### config.mk
export PLATFORM = asap7
export DESIGN_NAME = pwm_driver
export DESIGN_NICKNAME = d
export VERILOG_FILES = /design/src/rtl/pwm_driver.sv
export SDC_FILE = /design/constraint.sdc
export NUM_CORES = 1
export LEC_CHECK = 0
export ABC_AREA = 0
export BUFFER_PORTS_ARGS = -buffer_cell BUFx2_ASAP7_75t_R
export CAP_MARGIN = 30
export CORE_MARGIN = 1.5
export CORE_UTILIZATION = 60
export CORNER = WC
export DETAILED_ROUTE_END_ITERATION = 12
export GPL_TIMING_DRIVEN = 0
export PLACE_DENSITY = 0.81
export SYNTH_ARGS = -nofsm -noshare
export SYNTH_HDL_FRONTEND = slang
export SYNTH_SLANG_ARGS = --single-unit
export TNS_END_PERCENT = 10
### constraint.sdc
# times in ps, capacitances in fF
create_clock -name i_clk -period 1081 [get_ports i_clk]
set_input_delay 216.2 -clock i_clk [delete_from_list [all_inputs] [get_ports i_clk]]
set_output_delay 216.2 -clock i_clk [all_outputs]
set_load 2 [all_outputs]
### src/rtl/pwm_driver.sv
// ---------------------------------------------------------------------------
// pwm_driver
//
// H-bridge PWM generator driven by a signed fixed-point command.
//
// A command is captured into a shadow register whenever i_cmd_valid is high.
// At each period start the shadow value becomes the active command for that
// period. Its magnitude is clipped to 1.0 (1 << QBITS) and scaled to a duty
// count in clocks. On a direct forward/reverse reversal both legs stay low
// for DEADTIME clocks before the new leg is driven.
//
// Ports
//   i_clk          : sole clock, rising edge
//   i_rst_n        : asynchronous active-low reset
//   i_cmd          : signed drive command, QBITS fractional bits
//   i_cmd_valid    : capture strobe for i_cmd
//   i_enable       : drive enable; low forces both legs off and IDLE
//   o_pwm_a        : forward-leg gate drive
//   o_pwm_b        : reverse-leg gate drive
//   o_dir          : 0 = forward, 1 = reverse for the current period
//   o_sat          : active command of this period was clipped
//   o_period_start : high during the first cycle of every period
// ---------------------------------------------------------------------------
module pwm_driver #(
   parameter int WIDTH    = 16,
   parameter int QBITS    = 8,
   parameter int PERIOD   = 'h100,
   parameter int DEADTIME = 4
) (
   input  logic                    i_clk,
   input  logic                    i_rst_n,
   input  logic signed [WIDTH-1:0] i_cmd,
   input  logic                    i_cmd_valid,
   input  logic                    i_enable,
   output logic                    o_pwm_a,
   output logic                    o_pwm_b,
   output logic                    o_dir,
   output logic                    o_sat,
   output logic                    o_period_start
);

   // Product is wide enough for |cmd| (WIDTH+1 bits) times PERIOD.
   localparam int               PW     = WIDTH + $clog2(PERIOD) + 2;
   localparam logic [WIDTH-1:0] LAST   = WIDTH'(PERIOD - 1);
   localparam logic [WIDTH-1:0] DEAD_W = WIDTH'(DEADTIME);
   localparam logic [WIDTH:0]   FULL   = (WIDTH+1)'(1) << QBITS;

   typedef enum logic [1:0] {
      IDLE = 2'd0,
      FWD  = 2'd1,
      REV  = 2'd2,
      DEAD = 2'd3
   } state_t;

   logic [WIDTH-1:0]        cnt_reg;
   logic [WIDTH-1:0]        cnt_next;
   logic                    first_reg;
   logic signed [WIDTH-1:0] shadow_reg;
   state_t                  state_reg;
   state_t                  state_next;
   state_t                  target_reg;
   state_t                  target_next;
   state_t                  target_new;
   logic [WIDTH-1:0]        duty_reg;
   logic [WIDTH-1:0]        duty_next;
   logic [WIDTH-1:0]        duty_new;
   logic [WIDTH:0]          cmd_ext;
   logic [WIDTH:0]          abs_val;
   logic [WIDTH:0]          mag;
   logic [PW-1:0]           product;
   logic                    sat_new;
   logic                    start;
   logic                    reversal;
   logic                    pwm_a_next;
   logic                    pwm_b_next;

   // Period counter: the first edge out of reset is itself a period start,
   // so the counter sits at 0 for that edge instead of advancing.
   always_comb begin
      start    = first_reg || (cnt_reg == LAST);
      cnt_next = start ? '0 : cnt_reg + WIDTH'(1);
   end

   // Shadow command -> magnitude, saturation flag, duty and target state.
   // Sign extension by one bit lets -2^(WIDTH-1) negate without overflow.
   always_comb begin
      cmd_ext  = {shadow_reg[WIDTH-1], shadow_reg};
      abs_val  = shadow_reg[WIDTH-1] ? (~cmd_ext + (WIDTH+1)'(1)) : cmd_ext;
      sat_new  = (abs_val > FULL);
      mag      = sat_new ? FULL : abs_val;
      product  = PW'(mag) * PW'(PERIOD);
      duty_new = WIDTH'(product >> QBITS);
      if (duty_new == '0 || shadow_reg == '0) begin
         target_new = IDLE;
      end else if (shadow_reg[WIDTH-1]) begin
         target_new = REV;
      end else begin
         target_new = FWD;
      end
   end

   // Next state. DEAD is only entered at a period start (k = 0) and is left
   // once the counter reaches DEADTIME, so the counter doubles as the
   // dead-time timer.
   always_comb begin
      state_next  = state_reg;
      target_next = target_reg;
      duty_next   = duty_reg;
      reversal    = ((state_reg == FWD) && (target_new == REV)) ||
                    ((state_reg == REV) && (target_new == FWD));
      if (!i_enable) begin
         state_next = IDLE;
      end else if (start) begin
         duty_next   = duty_new;
         target_next = target_new;
         if (DEADTIME != 0 && reversal) begin
            state_next = DEAD;
         end else begin
            state_next = target_new;
         end
      end else if (state_reg == DEAD && cnt_next >= DEAD_W) begin
         state_next = target_reg;
      end
      // Legs are decoded from a single state, so they can never overlap.
      pwm_a_next = (state_next == FWD) && (cnt_next < duty_next);
      pwm_b_next = (state_next == REV) && (cnt_next < duty_next);
   end

   always_ff @(posedge i_clk or negedge i_rst_n) begin
      if (!i_rst_n) begin
         first_reg      <= 1'b1;
         cnt_reg        <= '0;
         shadow_reg     <= '0;
         state_reg      <= IDLE;
         target_reg     <= IDLE;
         duty_reg       <= '0;
         o_pwm_a        <= 1'b0;
         o_pwm_b        <= 1'b0;
         o_dir          <= 1'b0;
         o_sat          <= 1'b0;
         o_period_start <= 1'b0;
      end else begin
         first_reg      <= 1'b0;
         cnt_reg        <= cnt_next;
         // Captured value is only seen by the next start edge, so a capture
         // coinciding with a start is deferred by one period.
         if (i_cmd_valid) begin
            shadow_reg <= i_cmd;
         end
         state_reg      <= state_next;
         target_reg     <= target_next;
         duty_reg       <= duty_next;
         o_pwm_a        <= pwm_a_next;
         o_pwm_b        <= pwm_b_next;
         o_period_start <= start;
         if (start) begin
            o_sat <= sat_new;
         end
         // Direction follows only a real drive target; IDLE keeps the last one.
         if (start && i_enable && target_new != IDLE) begin
            o_dir <= (target_new == REV);
         end
      end
   end

endmodule

# --- After elaboration in Yosys (flattened, before gate mapping) ---
# Index checks and enable logic that the tools add are counted.
word_totals:
  ff_bits: 58
  latch_bits: 0
  ramBits: 0
  mem_bits_ro: 0
  word_cells: 50
  memories: 0
classes:
  addsub: 2
  mul: 0
  div: 0
  magnitude_cmp: 3
  n_eq_ne: 8
  shifts: 0
  muxes: 11
  bitwise_logic: 1
  n_reduce_logical: 14
op_table:
  columns: ["operator", "n"]
  rows:
  - ["16-bit 2-to-1 mux", 4]
  - ["16-bit logical NOT", 2]
  - ["17-bit by 1-bit adder with 17-bit output (second input constant)", 1]
  - ["17-bit by 9-bit > comparator with 1-bit output (second input constant)", 1]
  - ["17-bit 2-to-1 mux", 1]
  - ["17-bit NOT", 1]
  - ["16-bit by 1-bit adder with 16-bit output (second input constant)", 1]
  - ["16-bit by 8-bit == test with 1-bit output (second input constant)", 1]
  - ["16-bit by 3-bit >= comparator with 1-bit output (second input constant)", 1]
  - ["16-bit < comparator", 1]
  - ["2-bit 2-to-1 mux", 6]
  - ["2-bit == test (second input constant)", 4]
  - ["1-bit logical AND", 7]
  - ["2-bit by 1-bit == test with 1-bit output (second input constant)", 3]
  - ["1-bit logical OR", 3]
  - ["2-bit AND reduction", 1]
  - ["2-bit nonzero test", 1]

# --- Longest topological paths before layout ---
# Gate-level depths: netlist (run 1).
depth:
  ltp_word: 16
  ltp_mapped: 14
  mapped_depth_nobuf: 11

# --- Worst setup path after synthesis (run 1) ---
# No wires, ideal clock.
synth_path:
  path_kind: "reg-to-reg"
  startpoint: "reg cnt_reg[0]"
  endpoint: "reg o_pwm_b"
  setup_time_ps: 10.9
  t_arrival_ps: 687.3
  path_slack_ps: 382.8
  stages_incl_launch_ff: 13
  path_buffers: 3
  synth_period_minus_slack_ps: 698.2
  cell_sequence: "DFFASRHQNx1 > OR4x1 > BUFx4f > OR3x1 > OR5x1 > AND3x2 > BUFx6f > AND2x4 > OR5x1 > OR4x1 > OA31x2 > OA211x2 > BUFx3"
synth_via:
  elab_chain_cells: 10
synth_rtl:
  columns: ["item", "line_no", "rtl"]
  rows:
  - ["start, declared", "55", "logic [WIDTH-1:0] cnt_reg;"]
  - ["start signal, assigned", "144", "cnt_reg <= cnt_next;"]
  - ["parallel branches: the longest is 2 deep, another holds 16-bit by 1-bit adder with 16-bit output", null, null]
  - ["16-bit 2-to-1 mux (*)", "81", "cnt_next = start ? '0 : cnt_reg + WIDTH'(1);"]
  - ["net cnt_next[15]", "56", "logic [WIDTH-1:0] cnt_next;"]
  - ["16-bit by 3-bit >= comparator with 1-bit output", "121", "end else if (state_reg == DEAD && cnt_next >= DEAD_W) begin"]
  - ["1-bit logical AND", "121", null]
  - ["2-bit 2-to-1 mux", "121", null]
  - ["2-bit 2-to-1 mux", "113", "end else if (start) begin"]
  - ["2-bit 2-to-1 mux", "111", "if (!i_enable) begin"]
  - ["2-bit == test", "126", "pwm_b_next = (state_next == REV) && (cnt_next < duty_next);"]
  - ["1-bit logical AND (*)", "126", null]
  - ["net pwm_b_next", "75", "logic pwm_b_next;"]
  - ["end signal, assigned", "154", "o_pwm_b <= pwm_b_next;"]
  - ["end, declared", "36", "output logic o_pwm_b,"]
# Mark *: on every way through the listed nets, which the timed path passes.
# A chain may end at the register's enable or synchronous reset.

# --- Final worst setup path (run 1) ---
layout_path:
  startpoint: "reg cnt_reg[0]"
  endpoint: "reg o_pwm_b"
layout_via:
  elab_chain_cells: 10
layout_rtl:
  columns: ["item", "line_no"]
  rows:
  - ["parallel branches: the longest is 9 deep, another holds 16-bit by 1-bit adder with 16-bit output", null]
  - ["1-bit logical AND (*)", "126"]
  - ["net pwm_b_next", "75"]
# Marked as above.

==> results of run 1 <==
-- how the worst max path moves through the flow --
stage	startpoint	to	slack (ps)	cells past startpoint
final	cnt_reg[0]	o_pwm_b	327	13
after global routing	cnt_reg[0]	o_pwm_b	307	13
after floorplan	cnt_reg[0]	o_pwm_b	383	12
after CTS	cnt_reg[0]	o_pwm_b	327	13
after global placement	cnt_reg[0]	o_pwm_b	344	13
after detailed placement	cnt_reg[0]	o_pwm_b	339	13
-- critical path: stages (launching register included) --
cell and delay (ps):
DFFASRHQNx1_ASAP7_75t_R 133, OR4x1_ASAP7_75t_R 72, BUFx4f_ASAP7_75t_R 42, NOR2x2_ASAP7_75t_R 32, AOI21x1_ASAP7_75t_R 40, INVx2_ASAP7_75t_R 30, BUFx3_ASAP7_75t_R 49, AO21x1_ASAP7_75t_R 58
NOR2x1_ASAP7_75t_R 33, OR5x1_ASAP7_75t_R 75, OA211x2_ASAP7_75t_R 56, OA31x2_ASAP7_75t_R 44, OA211x2_ASAP7_75t_R 56, BUFx3_ASAP7_75t_R 29
-- layout by cell type, fill, tap and decap left out, types with 14 or more instances in the layout --
cell type / netlist / layout
NOR2x1_ASAP7_75t_R: 25 / 25
OA21x2_ASAP7_75t_R: 14 / 14
AO21x1_ASAP7_75t_R: 36 / 36
NAND2x1_ASAP7_75t_R: 17 / 17
AND2x2_ASAP7_75t_R: 26 / 26
OR3x1_ASAP7_75t_R: 23 / 23
INVx1_ASAP7_75t_R: 32 / 32
BUFx2_ASAP7_75t_R: 15 / 46
DFFASRHQNx1_ASAP7_75t_R: 58 / 58
AND3x1_ASAP7_75t_R: 17 / 17
TIEHIx1_ASAP7_75t_R: 1 / 58
-- cell families after synthesis --
group | Yosys count
and+or+nand+nor | 153
AOI/OAI and AO/OA | 92
xor gates and xnor gates | 20
adders and majority gates | 3
buffers and inverters | 56
other | 2
DFF | 58
-- routing by layer --
layer	vias to the layer above	GRT usage
M7	-	0
M6	0	0
M5	0	0.0200
M4	18	0.0272
M3	193	0.174
M2	2028	0.169
M1	1460	-
-- area by class of cell --
class,instances,area (µm²),area share
multi-input cells,268,29.0,0.465
flip-flops and latches,58,22.0,0.353
tie cells,59,2.58,0.0414
well taps,68,1.98,0.0318
repair buffers,23,1.94,0.0311
plain buffers,22,1.79,0.0288
inverters,34,1.52,0.0243
clock buffers,13,1.31,0.0211
clock inverters,3,0.233,0.00374
-- report_power, final --
part / leakage (nW) / switching [W] / total, W / internal (W)
Clock: 24.8 / 0.0000183 / 0.0000350 / 0.0000167
Sequential: 122 / 0.00000274 / 0.0000387 / 0.0000358
Combinational: 506 / 0.0000108 / 0.0000210 / 0.00000969
-- stage by stage --
stage / total power (W) / setup slack [ps]
global placement: 0.0000600 / 344
finish: 0.0000947 / 327
CTS: 0.0000949 / 327
detailed placement: 0.0000606 / 339
global route: 0.0000980 / 307
floorplan: 0.0000562 / 383
==> metrics, run 1 <==
setup repair after global routing missed its margin=no; DR WL M3=515 µm; Max Cap Viol=0; RR Endpoint=o_pwm_b; commonest register cell after synthesis=DFFASRHQNx1_ASAP7_75t_R; area leader, netlist=DFFASRHQNx1_ASAP7_75t_R; Cell Count, Final, Fillers Out=548; layout net count=495; top-level port count=25; Post-CTS Repair Setup Buffers=0; flops & latches, synth=58; final routed wire length divided by cell count=1.77 µm; number of buffer cells added on primary ports=22; top routing layer in use=M5; starting DRC count in detailed routing=74; Total Routing Usage GR=0.0804; simple-gate share of the synthesized area=0.271; insertion delay of the later-clocked pin in the worst-skew pair=95 ps; distinct cell type count of the synthesized netlist=42; path type of the worst setup path=flip-flop to flip-flop; H-tree depth reported by CTS=3; FFs w/ async S/R, synth=1.00; TritonCTS clock tree=built; ranking of synthesized cells by area=DFFASRHQNx1_ASAP7_75t_R 40%, AO21x1_ASAP7_75t_R 5.8%, AND2x2_ASAP7_75t_R 4.2%, NOR2x1_ASAP7_75t_R 4.0%, XNOR2x2_ASAP7_75t_R 3.8%; first-pass GRT wire length=1620 µm; final count of negative-setup-slack endpoints=0; Final Slew Violations=0; slew at the pin closest to its max-slew limit=140 ps; Detailed Routing Iterations Pass 1=4; Clk pin slew, worst setup/hold paths=49 ps; Avg Vias per Cell=6.75; Routed Wire Length=969 µm; total standard cell area after synthesis=54.4 µm²; sum of overflow across all layers after global routing=0; share of the synthesized area in the top cell type=0.404; Inserted Diodes=0; hold path startpoint=duty_reg[0]; arrival time of the worst setup path=845 ps; final setup skew=9.28 ps; area fraction in compound gates after synthesis=0.196; Total Die Area=157 µm²; path category of the worst min-delay check=flip-flop to flip-flop; largest net degree at the start of global routing=31; kind of end point of the critical path=flip-flop; final instance area=62.3 µm²; post-cts hold buffer count=0; Commonest cells post-synth=58 x DFFASRHQNx1_ASAP7_75t_R, 36 x AO21x1_ASAP7_75t_R, 32 x INVx1_ASAP7_75t_R, 26 x AND2x2_ASAP7_75t_R, 25 x NOR2x1_ASAP7_75t_R; number of rows in the core area=34; remaining number of nets flagged by the antenna check after routing=0; most instantiated library cell after synthesis=DFFASRHQNx1_ASAP7_75t_R; Min Clock Period, post-route=754 ps; total CTS buffers=9; largest fanout on the critical path=10; Max Fclk=1330 MHz; layout cell share with drive strength beyond 1=0.313; Syn Area/Cell=0.142 µm²; via count=3699; HPWL after detailed placement=756 µm; area growth from synthesis to layout=14.6%; hold slack=84.7 ps; Cells on Worst Hold Path=1; Worst slew margin=0.563; filler instances=466; sequential-to-total area share from yosys stat=0.404; Worst Hold Path EP=duty_reg[0]; total placed instance area=60.8 µm²; Warnings, synthesis=1; effective utilization at floorplan=0.623; Die Width=12.5 µm; post-placement cell count=532; routed length on M2=343 µm; Bufs on Longest Clock Path=2; largest family of logic cells by synthesized area=simple AND/OR/NAND/NOR gates; Core Footprint=87.2 µm²; VDD IR-drop max=0.469 mV; adder-cell area share of the yosys netlist=0.00724; fin crit share=0.698; die boundary height=12.5 µm; reg2reg setup slack=327 ps; final hold vios=0; data required time of the critical path=1171 ps; XOR/XNOR Fraction of Synth Area=0.0590; run status=finished, final reports clean; clock sink total=58; post-cts gate resize count=0; post-route setup TNS=0 ps; Pleak=653 nW; CTS Root Cell=BUFx2_ASAP7_75t_R; depth of the worst register-to-register path=13; reg-to-reg startpoint=cnt_reg[0]; final estimated routing congestion in global placement=0.576; # DRC=0; power density over the cells=1520 mW/mm²; WL M4=95 µm; element type at the critical path start=flip-flop; Post-Syn Instances=384; fin util=0.714; number of global-route vias before repair=3503
No activity file was read; power rests on OpenSTA's default activity.
==> run 2, diff against run 1 <==
==> constraint.sdc (replaced) <==
# times in ps, capacitances in fF
create_clock -name i_clk -period 760 [get_ports i_clk]
set_input_delay 152 -clock i_clk [delete_from_list [all_inputs] [get_ports i_clk]]
set_output_delay 152 -clock i_clk [all_outputs]
set_load 2 [all_outputs]
==> metrics, run 2 (same netlist as run 1, synthesis figures left out) <==
slack of the critical path=18.9 ps (-308 ps); clock network fraction of total power=0.371 (about the same); Core Footprint=87.2 µm² (unchanged); Min Clock Period, post-route=741 ps (-13.3 ps); path type of the worst setup path=flip-flop to flip-flop; CTS Root Cell=BUFx2_ASAP7_75t_R; relative contribution of sequential cells to total power=0.405 (-0.003); filler instances=465 (-0.21%); final setup skew=9.13 ps (-0.151 ps); number of rows in the core area=34 (unchanged); sequential standard cell area=22.0 µm² (unchanged); Total Routing Usage GR=0.0804 (unchanged); area growth from synthesis to layout=15.0%; kind of end point of the critical path=flip-flop; layout net count=498 (+0.61%); Max Fclk=1350 MHz (+1.8%); arrival time of the worst setup path=832 ps (-13 ps); final routed wire length divided by cell count=1.76 µm (-0.54%); element type at the critical path start=flip-flop; post-route setup TNS=0 ps (unchanged); path category of the worst min-delay check=primary input to async pin; insertion delay of the later-clocked pin in the worst-skew pair=95 ps (about the same); Clk pin slew, worst setup/hold paths=46 ps (-3 ps); leading cell types in the layout, fill and taps excluded=58 x DFFASRHQNx1_ASAP7_75t_R, 58 x TIEHIx1_ASAP7_75t_R, 49 x BUFx2_ASAP7_75t_R; total CTS buffers=9 (unchanged); HPWL after detailed placement=756 µm (unchanged); final estimated routing congestion in global placement=0.576 (unchanged); run status=finished, final reports clean; via count=3702 (+0.081%); layout cell share with drive strength beyond 1=0.317 (+0.00427); top-level port count=25 (unchanged); number of buffer cells added on primary ports=22 (unchanged); largest fanout on the critical path=10 (unchanged); power density over the cells=2160 mW/mm² (+42%); fin util=0.717 (+0.00251); H-tree depth reported by CTS=3 (unchanged); post-placement setup slack=18.5 ps (-321 ps); share of total power in combinational logic=0.224 (+0.002); fin crit share=0.975 (+0.277); Routed Wire Length=969 µm (unchanged); Total Die Area=157 µm² (unchanged); largest net degree at the start of global routing=31 (unchanged); Bufs on Longest Clock Path=2 (unchanged); clock sink total=58 (unchanged); effective utilization at floorplan=0.623 (unchanged); Max Cap Viol=0 (unchanged); final hold vios=0 (unchanged); data required time of the critical path=851 ps (-320 ps); Inserted Diodes=0 (unchanged); Sw Share=0.338 (+0.00184); # DRC=0 (unchanged); Tot Pwr=0.000135 W (+42%); Cell Count, Final, Fillers Out=551 (+0.55%); die boundary height=12.5 µm (unchanged); Cell Int Power=0.0000886 W (+43%); Worst slew margin=0.564 (+0.000624); sum of overflow across all layers after global routing=0 (unchanged); post-placement cell count=532 (unchanged); VDD IR-drop max=0.667 mV (+42%); TritonCTS clock tree=built; post-cts hold buffer count=0 (unchanged); remaining number of nets flagged by the antenna check after routing=0 (unchanged); Final Slew Violations=0 (unchanged); slew at the pin closest to its max-slew limit=140 ps (-0.200 ps); Die Width=12.5 µm (unchanged); Pleak=657 nW (+0.54%); first-pass GRT wire length=1620 µm (unchanged); area of the multi-input gates=29.0 µm² (unchanged); Detailed Routing Iterations Pass 1=3 (-1); number of global-route vias before repair=3503 (unchanged); starting DRC count in detailed routing=69 (-6.8%); Net Switching=0.0000456 W (+43%); final count of negative-setup-slack endpoints=0 (unchanged); Avg Vias per Cell=6.72 (-0.46%); setup repair after global routing missed its margin=no
## run 2: repair_timing
action | 4_1_cts | 5_1_grt
setup endpoints to repair | 0 | 2
gates resized for setup | 0 | 0
setup buffers | 0 | 3
## run 2: path summary, 6_finish.rpt
| check | depth (start not counted) | slack (ps) | startpoint | endpoint |
|---|---|---|---|---|
| max in group asynchronous | 2 | 556 | i_rst_n | first_reg |
| setup reg to reg | 13 | 19 | cnt_reg[0] | o_pwm_b |
| hold reg to reg | 1 | 85 | duty_reg[0] | duty_reg[0] |
| hold / removal | 1 | 66 | i_rst_n | shadow_reg[8] |
| setup / recovery | 13 | 19 | cnt_reg[0] | o_pwm_b |
| min in group i_clk | 2 | 77 | i_cmd[4] | shadow_reg[4] |
## run 2: final cells by class
type,count,share of cell area
plain buffers,22,0.0287
clock buffers,13,0.0210
clock inverters,3,0.00373
inverters,34,0.0242
multi-input cells,268,0.463
flip-flops and latches,58,0.352
well taps,68,0.0317
tie cells,59,0.0413
repair buffers,26,0.0345
## run 2: layer usage
layer	routed length (µm)	share of wire	up-vias	track usage
M1	-	-	1466	-
M2	343	0.35	2029	0.169
M3	515	0.53	188	0.174
M4	94	0.097	19	0.0272
M5	15	0.015	0	0.0200
M6	0	0	0	0
M7	0	0	-	0
## run 2: power groups by stage
stage | Combinational, W | Clock (W) | Sequential (W)
4_1_cts | 0.0000296 | 0.0000502 | 0.0000550
2_1_floorplan | 0.0000239 | 0 | 0.0000559
5_1_grt | 0.0000317 | 0.0000526 | 0.0000550
6_report | 0.0000302 | 0.0000500 | 0.0000547
3_5_place_dp | 0.0000295 | 0 | 0.0000564
3_3_place_gp | 0.0000287 | 0 | 0.0000564
## run 2: worst max-delay path, stage by stage (launching register included)
cell and delay [ps]:
DFFASRHQNx1_ASAP7_75t_R 120, OR4x1_ASAP7_75t_R 70, BUFx4f_ASAP7_75t_R 42, NOR2x2_ASAP7_75t_R 32, AOI21x1_ASAP7_75t_R 40, INVx2_ASAP7_75t_R 30
BUFx3_ASAP7_75t_R 49, AO21x1_ASAP7_75t_R 58, NOR2x1_ASAP7_75t_R 33, OR5x1_ASAP7_75t_R 75, OA211x2_ASAP7_75t_R 56, OA31x2_ASAP7_75t_R 44
OA211x2_ASAP7_75t_R 57, BUFx3_ASAP7_75t_R 29
## run 2: metrics by stage
stage	instance area [µm²]	hold slack [ps]
floorplan	56.9	79.4
global placement	60.4	82.5
detailed placement	60.8	85.7
CTS	62.3	64.8
global route	62.5	61.9
finish	62.5	66.2
==> run 3, diff against run 2 <==
--- a/config.mk
+++ b/config.mk
@@ -12,7 +12,6 @@
 export CORE_UTILIZATION = 60
 export CORNER = WC
 export DETAILED_ROUTE_END_ITERATION = 12
-export GPL_TIMING_DRIVEN = 0
 export PLACE_DENSITY = 0.81
 export SYNTH_ARGS = -nofsm -noshare
 export SYNTH_HDL_FRONTEND = slang
==> metrics, run 3 (same netlist as run 1, synthesis figures left out) <==
fin crit share=0.956 (-0.0195); final estimated routing congestion in global placement=0.563 (-2.2%); slowest cell on the critical path=DFFASRHQNx1_ASAP7_75t_R; final setup skew=9.84 ps (+0.710 ps); relative contribution of sequential cells to total power=0.398 (-0.007); Final Slew Violations=0 (unchanged); power density over the cells=2260 mW/mm² (+4.9%); clock sink total=58 (unchanged); area growth from synthesis to layout=12.6%; # DRC=0 (unchanged); filler instances=475 (+2.2%); VDD IR-drop max=0.775 mV (+16%); largest net degree at the start of global routing=42 (+35%); largest stage delay on the critical path=117 ps (-3 ps); Post-CTS Repair Setup Buffers=0 (unchanged); layout net count=484 (-2.8%); Routed Wire Length=983 µm (+1.4%); Pleak=625 nW (-4.9%); H-tree depth reported by CTS=3 (unchanged); path category of the worst min-delay check=primary input to async pin; final count of negative-setup-slack endpoints=0 (unchanged); number of rows in the core area=34 (unchanged); layout cell share with drive strength beyond 1=0.295 (-0.0219); Total Routing Usage GR=0.0803 (about the same); number of buffer cells added on primary ports=24 (+9.1%); final routed wire length divided by cell count=1.83 µm (+4.3%); Detailed Routing Iterations Pass 1=2 (-1); Total Die Area=157 µm² (unchanged); leading cell types in the layout, fill and taps excluded=58 x DFFASRHQNx1_ASAP7_75t_R, 58 x TIEHIx1_ASAP7_75t_R, 43 x BUFx2_ASAP7_75t_R; Die Width=12.5 µm (unchanged); total CTS buffers=9 (unchanged); run status=finished, final reports clean; slew at the pin closest to its max-slew limit=204 ps (+64.2 ps); top-level port count=25 (unchanged); CP dominant cell by count=OR4x1_ASAP7_75t_R; Net Switching=0.0000440 W (-3.6%); hold slack=71.7 ps (+5.49 ps); slack of the critical path=33.8 ps (+14.8 ps); element type at the critical path start=flip-flop; insertion delay of the later-clocked pin in the worst-skew pair=95 ps (about the same); family of cells with the greatest summed delay on the critical path=simple AND/OR/NAND/NOR gates; via count=3770 (+1.8%); depth of the worst register-to-register path=11 (-2); path type of the worst setup path=flip-flop to flip-flop; TritonCTS clock tree=built; Buf/Inv on CP=2 (-2); number of global-route vias before repair=3497 (-0.17%); final instance area=61.2 µm² (-2.1%); die boundary height=12.5 µm (unchanged); post-cts gate resize count=0 (unchanged); effective utilization at floorplan=0.623 (unchanged); final hold vios=0 (unchanged); RR Endpoint=o_pwm_b; arrival time of the worst setup path=811 ps (-20 ps); largest fanout on the critical path=21 (+11); post-route setup TNS=0 ps (unchanged); setup repair after global routing missed its margin=no; Bufs on Longest Clock Path=2 (unchanged); first-pass GRT wire length=1630 µm (+0.43%); post-cts hold buffer count=0 (unchanged); Cell Int Power=0.0000939 W (+6.0%); starting DRC count in detailed routing=107 (+55%); ordered list of cells on the worst path=OR4x1 -> NOR2x2 -> AOI21x1 -> BUFx2 -> NAND2x1 -> INVx1 -> AO221x1 -> AO211x2 -> OR4x1 -> OA31x2 -> OA211x2; reg-to-reg startpoint=cnt_reg[4]; CTS Root Cell=BUFx2_ASAP7_75t_R; HPWL after detailed placement=754 µm (-0.22%); Max Cap Viol=0 (unchanged); Inserted Diodes=0 (unchanged); kind of end point of the critical path=flip-flop; data required time of the critical path=845 ps (-6 ps); clock network fraction of total power=0.397 (+0.026); post-placement setup slack=48.1 ps (+29.6 ps); Min Clock Period, post-route=726 ps (-14.8 ps); Sw Share=0.318 (-0.0208); reg2reg setup slack=34 ps (+15 ps); share of total power in combinational logic=0.205 (-0.019); Avg Vias per Cell=7.03 (+4.7%); Clk pin slew, worst setup/hold paths=48 ps (+2 ps); remaining number of nets flagged by the antenna check after routing=0 (unchanged); Max Fclk=1380 MHz (+2.0%); total placed instance area=59.5 µm² (-2.0%); Worst slew margin=0.363 (-0.201); sum of overflow across all layers after global routing=0 (unchanged); Core Footprint=87.2 µm² (unchanged)
run 3: changes by cell type in the layout (fill, tap and decap cells not counted):
cell / before / now
BUFx10_ASAP7_75t_R: 2 / 3
BUFx16f_ASAP7_75t_R: 1 / 0
BUFx2_ASAP7_75t_R: 49 / 43
BUFx3_ASAP7_75t_R: 6 / 1
BUFx4f_ASAP7_75t_R: 1 / 0
BUFx6f_ASAP7_75t_R: 1 / 0
BUFx8_ASAP7_75t_R: 1 / 2
INVx3_ASAP7_75t_R: 2 / 0
INVx4_ASAP7_75t_R: 1 / 0
run 3: metal layers:
metal | GRT usage | wire [µm] | up-vias
M7 | 0 | 0 | -
M6 | 0 | 0 | 0
M5 | 0.0176 | 15 | 0
M4 | 0.0283 | 113 | 18
M3 | 0.168 | 510 | 234
M2 | 0.178 | 343 | 2081
M1 | - | - | 1437
run 3: how the worst max path moves through the flow:
stage                from  endpoint  slack, ps  cells past startpoint
2_1_floorplan  cnt_reg[0]   o_pwm_b         62                     12
4_1_cts        cnt_reg[4]   o_pwm_b         40                     11
5_1_grt        cnt_reg[4]   o_pwm_b         20                     11
3_5_place_dp   cnt_reg[4]   o_pwm_b         48                     11
3_3_place_gp   cnt_reg[4]   o_pwm_b         64                     11
6_report       cnt_reg[4]   o_pwm_b         34                     11
run 3: power groups by stage:
stage               logic (W)  clock network [W]  registers [W]
floorplan           0.0000239                  0      0.0000559
detailed placement  0.0000282                  0      0.0000566
global placement    0.0000279                  0      0.0000566
global route        0.0000299          0.0000576      0.0000555
CTS                 0.0000283          0.0000550      0.0000552
finish              0.0000283          0.0000550      0.0000552
run 3: cell type report:
type / count / area (µm²) / share of cell area
clock buffers: 15 / 1.69 / 0.0276
well taps: 68 / 1.98 / 0.0324
inverters: 34 / 1.52 / 0.0248
flip-flops and latches: 58 / 22.0 / 0.359
tie cells: 59 / 2.58 / 0.0421
multi-input cells: 268 / 29.0 / 0.473
repair buffers: 34 / 2.49 / 0.0407
run 3: worst register-to-register path, delay by kind of cell, from the launching register on:
| kind | cells | stage delay [ps] |
|---|---|---|
| compound gates | 5 | 229 |
| flops | 1 | 117 |
| simple gates | 4 | 267 |
| buf+inv | 2 | 107 |
run 3: per-stage QoR:
step	cells	utilization	power [W]
floorplan	441	-	0.0000797
global placement	521	0.682	0.0000844
detailed placement	521	0.682	0.0000848
CTS	536	0.702	0.000139
global route	536	0.702	0.000143
finish	536	0.702	0.000139
